## src/rtl/alu_issue_ctrl.sv

```systemverilog
// alu_issue_ctrl: sequential controller that issues one opcode and two 8-bit
// operands to the combinational arithmetic cells. It waits a settle time and
// captures the selected cell result. The result is returned on a valid/ready
// response channel.
//
// Ports:
//   clk, rst                      clock, asynchronous active-high reset
//   req_valid/req_ready           request handshake
//   req_op/req_a/req_b            opcode, operands
//   req_use_acc                   use the accumulator as operand A (optional feature)
//   rsp_valid/rsp_ready           response handshake
//   rsp_data/rsp_err/rsp_op       result, divide-by-zero flag, opcode echo
//   busy                          controller not idle
//   alu_a/alu_b/alu_cmp_cmd       registered drive to the cells
//   alu_sum/minus/mul/quot/rem/flag  cell results
//
// Optional feature: define ALU_ISSUE_ACC_EN to add an 8-bit accumulator.
// An accepted request with req_use_acc=1 then takes operand A from it.
// Non-error ops 0-4 reload it from the low byte of their result.
module alu_issue_ctrl #(
    parameter int unsigned SETTLE_CYCLES = 1
) (
    input  logic        clk,
    input  logic        rst,
    input  logic        req_valid,
    output logic        req_ready,
    input  logic [2:0]  req_op,
    input  logic [7:0]  req_a,
    input  logic [7:0]  req_b,
    input  logic        req_use_acc,
    output logic        rsp_valid,
    input  logic        rsp_ready,
    output logic [15:0] rsp_data,
    output logic        rsp_err,
    output logic [2:0]  rsp_op,
    output logic        busy,
    output logic [7:0]  alu_a,
    output logic [7:0]  alu_b,
    output logic [1:0]  alu_cmp_cmd,
    input  logic [7:0]  alu_sum,
    input  logic [7:0]  alu_minus,
    input  logic [15:0] alu_mul,
    input  logic [7:0]  alu_quot,
    input  logic [7:0]  alu_rem,
    input  logic        alu_flag
);

    localparam int unsigned CNT_W      = 4;
    localparam int unsigned SETTLE_EFF = (SETTLE_CYCLES == 0) ? 1 : SETTLE_CYCLES;

    typedef enum logic [1:0] {IDLE, ISSUE, RESP} state_t;

    state_t             state, state_d;
    logic [CNT_W-1:0]   cnt, cnt_d;
    logic [2:0]         op_q, op_d;
    logic               req_ready_d, rsp_valid_d, rsp_err_d, busy_d;
    logic [15:0]        rsp_data_d;
    logic [2:0]         rsp_op_d;
    logic [7:0]         alu_a_d, alu_b_d;
    logic [1:0]         alu_cmp_cmd_d;
    logic [7:0]         acc, acc_d;
    logic [7:0]         a_src;

`ifdef ALU_ISSUE_ACC_EN
    assign a_src = req_use_acc ? acc : req_a;
`else
    logic unused_use_acc;
    assign unused_use_acc = req_use_acc;
    assign a_src          = req_a;
`endif

    // State and output registers
    always_ff @(posedge clk or posedge rst) begin
        if (rst) begin
            state       <= IDLE;
            cnt         <= '0;
            op_q        <= '0;
            req_ready   <= 1'b1;
            rsp_valid   <= 1'b0;
            rsp_data    <= '0;
            rsp_err     <= 1'b0;
            rsp_op      <= '0;
            busy        <= 1'b0;
            alu_a       <= '0;
            alu_b       <= '0;
            alu_cmp_cmd <= 2'b00;
            acc         <= '0;
        end else begin
            state       <= state_d;
            cnt         <= cnt_d;
            op_q        <= op_d;
            req_ready   <= req_ready_d;
            rsp_valid   <= rsp_valid_d;
            rsp_data    <= rsp_data_d;
            rsp_err     <= rsp_err_d;
            rsp_op      <= rsp_op_d;
            busy        <= busy_d;
            alu_a       <= alu_a_d;
            alu_b       <= alu_b_d;
            alu_cmp_cmd <= alu_cmp_cmd_d;
            acc         <= acc_d;
        end
    end

    // Next-state and next-output logic
    always_comb begin
        state_d       = state;
        cnt_d         = cnt;
        op_d          = op_q;
        req_ready_d   = req_ready;
        rsp_valid_d   = rsp_valid;
        rsp_data_d    = rsp_data;
        rsp_err_d     = rsp_err;
        rsp_op_d      = rsp_op;
        alu_a_d       = alu_a;
        alu_b_d       = alu_b;
        alu_cmp_cmd_d = alu_cmp_cmd;
        acc_d         = acc;

        case (state)
            IDLE: begin
                if (req_valid && req_ready) begin
                    alu_a_d     = a_src;
                    alu_b_d     = req_b;
                    op_d        = req_op;
                    cnt_d       = CNT_W'(SETTLE_EFF - 1);
                    req_ready_d = 1'b0;
                    state_d     = ISSUE;
                    case (req_op)
                        3'd6:    alu_cmp_cmd_d = 2'b01;
                        3'd7:    alu_cmp_cmd_d = 2'b10;
                        default: alu_cmp_cmd_d = 2'b00;
                    endcase
                end
            end
            ISSUE: begin
                if (cnt == '0) begin
                    rsp_valid_d = 1'b1;
                    rsp_op_d    = op_q;
                    rsp_err_d   = 1'b0;
                    state_d     = RESP;
                    case (op_q)
                        3'd0:    rsp_data_d = {8'h00, alu_sum};
                        3'd1:    rsp_data_d = {8'h00, alu_minus};
                        3'd2:    rsp_data_d = alu_mul;
                        3'd3:    rsp_data_d = {8'h00, alu_quot};
                        3'd4:    rsp_data_d = {8'h00, alu_rem};
                        default: rsp_data_d = {15'b0, alu_flag};
                    endcase
                    // Division by zero overrides whatever the cell produced
                    if ((op_q == 3'd3 || op_q == 3'd4) && alu_b == '0) begin
                        rsp_data_d = '0;
                        rsp_err_d  = 1'b1;
                    end
`ifdef ALU_ISSUE_ACC_EN
                    if (op_q <= 3'd4 && !rsp_err_d) begin
                        acc_d = rsp_data_d[7:0];
                    end
`endif
                end else begin
                    cnt_d = cnt - CNT_W'(1);
                end
            end
            RESP: begin
                if (rsp_valid && rsp_ready) begin
                    rsp_valid_d = 1'b0;
                    req_ready_d = 1'b1;
                    state_d     = IDLE;
                end
            end
            default: begin
                state_d     = IDLE;
                rsp_valid_d = 1'b0;
                req_ready_d = 1'b1;
            end
        endcase

        busy_d = (state_d != IDLE);
    end

endmodule

```

## config.mk

```make
export PLATFORM = asap7
export DESIGN_NAME = alu_issue_ctrl
export DESIGN_NICKNAME = d
export VERILOG_FILES = /design/src/rtl/alu_issue_ctrl.sv
export SDC_FILE = /design/constraint.sdc
export NUM_CORES = 1
export LEC_CHECK = 0
export ABC_AREA = 1
export BUFFER_PORTS_ARGS = -buffer_cell BUFx2_ASAP7_75t_R
export CAP_MARGIN = 5
export CORE_MARGIN = 1
export CORE_UTILIZATION = 30
export CORNER = BC
export DETAILED_ROUTE_END_ITERATION = 12
export PLACE_DENSITY = 0.62
export SETUP_SLACK_MARGIN = 10.0
export SLEW_MARGIN = 20
export SYNTH_ARGS = -nofsm -noshare
export SYNTH_HDL_FRONTEND = slang
export SYNTH_SLANG_ARGS = --single-unit
```

## constraint.sdc

```tcl
# times in ps, capacitances in fF
create_clock -name clk -period 390 [get_ports clk]
set_clock_uncertainty 10 [all_clocks]
set_input_delay 39 -clock clk [delete_from_list [all_inputs] [get_ports clk]]
set_output_delay 39 -clock clk [all_outputs]
set_load 5 [all_outputs]
```

==> impl_metrics.csv, run 1 <==
group,metric,value,unit
yosys,synthArstFlopShare,100,%
clock_network,post-cts-setup-buffer-count,0,
timing,tns,0,ps
floorplanning,initial_core_util,30.7,%
yosys,yosys.area.top_type,"DFFASRHQNx1",
drt,drcViolationCount,0,
power,cellPowerDensity,19500,mW/mm²
yosys,synthCells,323,
final_layout,multi_input_area,21.0,µm²
power,p_total,1.10,mW
yosys,ys.warnings.count,1,
drt,drt_iter0_drc,60,
timing,rsz0062_at_grt,"false",
critical_path,startpoint_type,"register",
critical_path,slowest_delay,66,ps
critical_path,crit_type,"register to register",
yosys,synth_adder_area_share,0,%
yosys,synthesis.area,43.9,µm²
critical_path,cp_data_arrival_time,285,ps
drt,drt_wl_total,958,µm
global_route,grtUsageTotal,6.03,%
yosys,ys_seq_elements,50,
clock_network,clock_sinks,50,
yosys,synth_comb_area_leader,"simple AND/OR/NAND/NOR gates",
timing,hold_viol_final,0,
power,peakVddDrop,3.49,mV
yosys,synth_top_area_share,43.2,%
drt,vias_per_cell,5.62,
timing,min_period_over_period,65.1,%
timing,slew_headroom,53.3,%
yosys,synthSimpleGateAreaFrac,34.4,%
clock_network,cts-buffers-inserted,5,
outcome,status,"completed",
clock_network,clk_latency,44,ps
placed_design,port_buffers,112,
drt,ant_nets,0,
power,total_leakage_power,27.6,nW
floorplanning,coreArea,143,µm²
timing,period_minus_slack,254,ps
drt,drt_first_pass_iters,4,
flow_run,max_cap_viol_count,0,
timing,drv_slew,0,
floorplanning,die_w,14.1,µm
final_layout,antenna_cells,0,
global_route,grt_first_pass_wirelength,1510,µm
drt,vias,3205,
floorplanning,dieArea,199,µm²
clock_network,cts_resized,0,
placed_design,dp_hpwl,738,µm
global_route,grt_pass1_vias,3231,
timing,setup-violations-final,0,
critical_path,required,421,ps
clock_network,postCtsHoldBufs,0,
timing,worstMarginPinSlew,149,ps
critical_path,crit_slowest_cell,"NAND3x1",
yosys,synth_ff_type,"DFFASRHQNx1",
critical_path,crit_fanout,19,
global_route,overflow,0,
yosys,synth_area_leaders,"DFFASRHQNx1 (43%), NAND2x1 (9.6%), NAND3x1 (7.7%)",
floorplanning,rows,44,
final_layout,fin_nets,554,
clock_network,cts_tree,"done",
clock_network,htreeDepth,2,
hold_path,hold_class,"input port to register",
drt,wire_per_inst,1.68,µm
floorplanning,die_y,14.1,µm
timing,fmax,3940,MHz
timing,whs,3.31,ps
yosys,synth-compound-area-share,13.5,%
yosys,synth.yosys.seq_area_share,43.2,%
critical_path,crit_chain,"NAND2x2 > NOR2x2 > NAND3x1 > BUFx3 > NOR2x1 > AO21x1",
final_layout,n_fill_cell,737,
final_layout,layout-drive-gt1-share,34.9,%
placed_design,place_congestion,0.566,
global_route,grt_max_degree,35,
yosys,synth_xor_xnor_area_share,0,%
clock_network,path_clk_slew,20,ps
final_layout,utilization,39.5,%
final_layout,syn2layout_area_growth,28.6,%
yosys,postSynthAreaPerCell,0.136,µm²
clock_network,cts_root_buf,"BUFx4",
final_layout,seqCellArea,19.0,µm²
critical_path,cp-end-kind,"register",
floorplanning,ios,114,
yosys,synth_cell_types,24,
clock_network,cts_buffer_depth,2,
metrics by stage:
step	setup WS (ps)	instance area (µm²)	instances
CTS	137	56.5	570
detailed placement	139	55.7	562
floorplan	199	46.0	372
finish	136	56.5	570
global route	127	56.5	570
global placement	141	55.7	562
power by group:
group	leakage [nW]	internal, mW	total, mW	switching (mW)
logic	21.6	0.231	0.651	0.420
clock network	0.516	0.0389	0.102	0.0627
registers	5.46	0.285	0.347	0.0626
final cells by class:
class	instances	share of cell area [%]
clock inverters	1	0.129
tie cells	50	3.87
well taps	88	4.55
inverters	57	4.65
multi-input cells	203	37.2
clock buffers	7	1.16
flip-flops and latches	50	33.6
repair buffers	114	14.9
synth_stat cells, drive strengths merged, types with 2 or more instances:
cell type	count
AND2	23
AND3	20
AO21	33
AO22	2
BUF	12
DFFASRHQN	50
INV	57
NAND2	55
NAND3	21
NOR2	23
OA21	2
OAI21	21
flip-flops by register name, summed over array words and instances (netlist names):
register / flops
alu_a: 8
alu_b: 8
alu_cmp_cmd: 2
busy: 1
cnt: 4
op_q: 3
req_ready: 1
rsp_data: 16
rsp_err: 1
rsp_op: 3
rsp_valid: 1
state: 2
cell families after synthesis:
family / Yosys count
other cells: 1
buf+inv: 69
compound gates: 59
flops: 50
simple gates: 144
final timing paths:
kind	from	to	slack [ps]	depth (start not counted)
min reg2reg	cnt[2]$_DFFE_PP0P_	cnt[2]$_DFFE_PP0P_	31	1
min	req_valid	req_ready$_DFFE_PP1P_	3	3
max	cnt[0]$_DFFE_PP0P_	rsp_op[1]$_DFFE_PP0P_	136	6
max in group asynchronous	rst	req_ready$_DFFE_PP1P_	278	3
max reg2reg	cnt[0]$_DFFE_PP0P_	rsp_op[1]$_DFFE_PP0P_	136	6
min in group asynchronous	rst	rsp_data[15]$_DFFE_PP0P_	6	2
metal layers:
layer | vias up | part of all wire (%) | track usage (%) | routed length [µm]
M5 | 0 | 4.9 | 2.01 | 47
M7 | - | 0 | 0 | 0
M1 | 1267 | - | - | -
M4 | 64 | 10 | 2.97 | 96
M2 | 1710 | 38 | 12.7 | 367
M6 | 0 | 0 | 0 | 0
M3 | 164 | 47 | 11.8 | 447
critical path, delay by kind of cell (launching register included):
family / cells / cell delay, ps
AO/OA/AOI/OAI: 1 / 18
buffers and inverters: 1 / 40
flip-flops: 1 / 61
AND/OR/NAND/NOR: 4 / 114
cells in the final DEF (no fill, tap or decap), drive strengths merged:
| cell | n |
|---|---|
| DFFASRHQN | 50 |
| NOR3 | 1 |
| AND2 | 23 |
| AOI21 | 1 |
| OA21 | 2 |
| AND3 | 20 |
| OAI21 | 21 |
| NOR2 | 23 |
| NAND2 | 55 |
| NAND3 | 21 |
| TIEHI | 50 |
| BUF | 121 |
| AO21 | 33 |
| AO22 | 2 |
| INV | 58 |
| OR2 | 1 |
Power figures use the tool's default switching activity.
==> run 2, diff against run 1 <==
PLACE_DENSITY = 0.64   (was 0.62)
clock period = 220 ps   (was 390 ps; I/O delays follow)
==> run 2 against run 1 <==
Effect of this change: largest power group unchanged; sequential share of layout area is 3.9 points lower; register-to-register slack got worse by 120 ps; flip-flop and latch count stayed put; total power up 94%; count of clock-buffer cells in the layout unchanged; cell area increased by 13%; cell count up 16%; critical path type unchanged; non-clock buffer count increased by 93; worst hold slack got worse by 1.7 ps; via count is 13% higher.
==> impl_metrics.csv, run 2 (synthesized netlist as in run 1, its figures left out) <==
group,metric,value,unit
outcome,status,"completed",
timing,hold_viol_final,0,
drt,drt_iter0_drc,48,
clock_network,cts-buffers-inserted,5,
clock_network,cts_root_buf,"BUFx4",
placed_design,place_inst,572,
drt,drcViolationCount,0,
final_layout,stdcell_count,662,
hold_path,min_path_cells,4,
final_layout,multi_input_area,21.1,µm²
critical_path,startpoint_type,"register",
placed_design,dp_hpwl,775,µm
final_layout,reg_top3,"rsp_data (16), alu_a (8), alu_b (8)",
critical_path,cp-end-kind,"register",
global_route,grtUsageTotal,6.67,%
final_layout,antenna_cells,0,
final_layout,regMostFlops,"rsp_data",
critical_path,crit_type,"register to register",
floorplanning,dieArea,199,µm²
flow_run,max_cap_viol_count,0,
critical_path,reg2reg_depth,7,
clock_network,clk_latency,44,ps
floorplanning,die_w,14.1,µm
drt,drt_first_pass_iters,4,
global_route,grt_first_pass_wirelength,1690,µm
floorplanning,ios,114,
timing,setup_ws,17.2,ps
timing,min_period_over_period,92.2,%
clock_network,cts_tree,"done",
critical_path,rrSetupSlack,17,ps
drt,wire_per_inst,1.58,µm
timing,rsz0062_at_grt,"false",
power,total_leakage_power,33.1,nW
timing,tns,0,ps
critical_path,required,242,ps
global_route,grt_pass1_vias,3709,
final_layout,n_fill_cell,684,
critical_path,cp_data_arrival_time,225,ps
critical_path,r2r_start,"op_q[1]$_DFFE_PP0P_",
drt,drt_wl_total,1050,µm
floorplanning,rows,44,
clock_network,clock_sinks,50,
floorplanning,die_y,14.1,µm
hold_path,holdCritStartpoint,"alu_mul[14]",
timing,whs,1.62,ps
final_layout,final_cell_mix,"BUFx2 (194), INVx1 (51), DFFASRHQNx1 (50), TIEHIx1 (50), NAND2x1 (47)",
final_layout,seqCellArea,19.0,µm²
timing,period_minus_slack,203,ps
clock_network,path_clk_slew,20,ps
hold_path,min_to,"rsp_data[14]$_DFFE_PP0P_",
placed_design,port_buffers,112,
placed_design,place_congestion,0.597,
timing,fmax,4930,MHz
critical_path,crit_fanout,16,
timing,worstMarginPinSlew,109,ps
power,peakVddDrop,6.38,mV
clock_network,htreeDepth,2,
final_layout,fin_nets,647,
critical_path,r2r-end,"rsp_data[5]$_DFFE_PP0P_",
global_route,overflow,0,
placed_design,place_ws,27.3,ps
floorplanning,initial_core_util,30.7,%
timing,setup-violations-final,0,
floorplanning,coreArea,143,µm²
drt,vias,3631,
clock_network,cts_buffer_depth,2,
drt,ant_nets,0,
timing,drv_slew,0,
final_layout,syn2layout_area_growth,45.5,%
power,p_total,2.13,mW
final_layout,largest_reg_flops,16,
hold_path,hold_class,"input port to register",
power,cellPowerDensity,33400,mW/mm²
global_route,grt_max_degree,20,
timing,slew_headroom,65.8,%
drt,vias_per_cell,5.48,
final_layout,layout-drive-gt1-share,45.5,%
final_layout,final_common_cell,"BUFx2",
-- run 2: worst max-delay path by stage --
stage,from,slack (ps),endpoint,depth (start not counted)
floorplan,op_q[2]$_DFFE_PP0P_,29,rsp_data[1]$_DFFE_PP0P_,7
global placement,cnt[1]$_DFFE_PP0P_,31,rsp_data[15]$_DFFE_PP0P_,6
detailed placement,cnt[1]$_DFFE_PP0P_,27,rsp_data[8]$_DFFE_PP0P_,6
CTS,op_q[0]$_DFFE_PP0P_,15,rsp_data[6]$_DFFE_PP0P_,7
global route,op_q[1]$_DFFE_PP0P_,12,rsp_data[5]$_DFFE_PP0P_,7
finish,op_q[1]$_DFFE_PP0P_,17,rsp_data[5]$_DFFE_PP0P_,7
-- run 2: critical path, stage by stage (launching register included) --
cell         delay, ps
DFFASRHQNx1         58
BUFx3               30
NOR2x2              30
NAND2x1             13
NAND3x1             15
BUFx2               15
NOR2x1               7
OAI21x1              9
-- run 2: area by class of cell --
type	count	share of cell area (%)
Clock buffer	7	1.53
Timing Repair Buffer	207	24.3
Tie cell	50	3.42
Inverter	57	4.11
Sequential cell	50	29.7
Tap cell	88	4.02
Multi-Input combinational cell	203	33.0
-- run 2: stage by stage --
| stage | area [µm²] | util (%) |
|---|---|---|
| floorplan | 46.0 | - |
| global placement | 56.7 | 39.6 |
| detailed placement | 56.7 | 39.6 |
| CTS | 63.4 | 44.3 |
| global route | 63.9 | 44.6 |
| finish | 63.9 | 44.6 |
-- run 2: what timing repair did --
item | in CTS | in global routing
hold endpoints to repair | 51 | 4
setup buffers | 0 | 1
endpoints found under the setup margin | 0 | 6
hold buffers | 78 | 4
resized for setup | 0 | 1
-- run 2: metal layers --
layer	wire, µm	track usage (%)	up-vias
M4	115	3.06	64
M1	-	-	1452
M7	0	0	-
M2	381	13.6	1918
M3	492	13.4	197
M5	59	2.62	0
M6	0	0	0
-- run 2: where the power goes --
group	switching, mW	internal, mW	total (mW)
registers	0.0793	0.505	0.584
logic	0.815	0.508	1.32
clock network	0.107	0.116	0.223
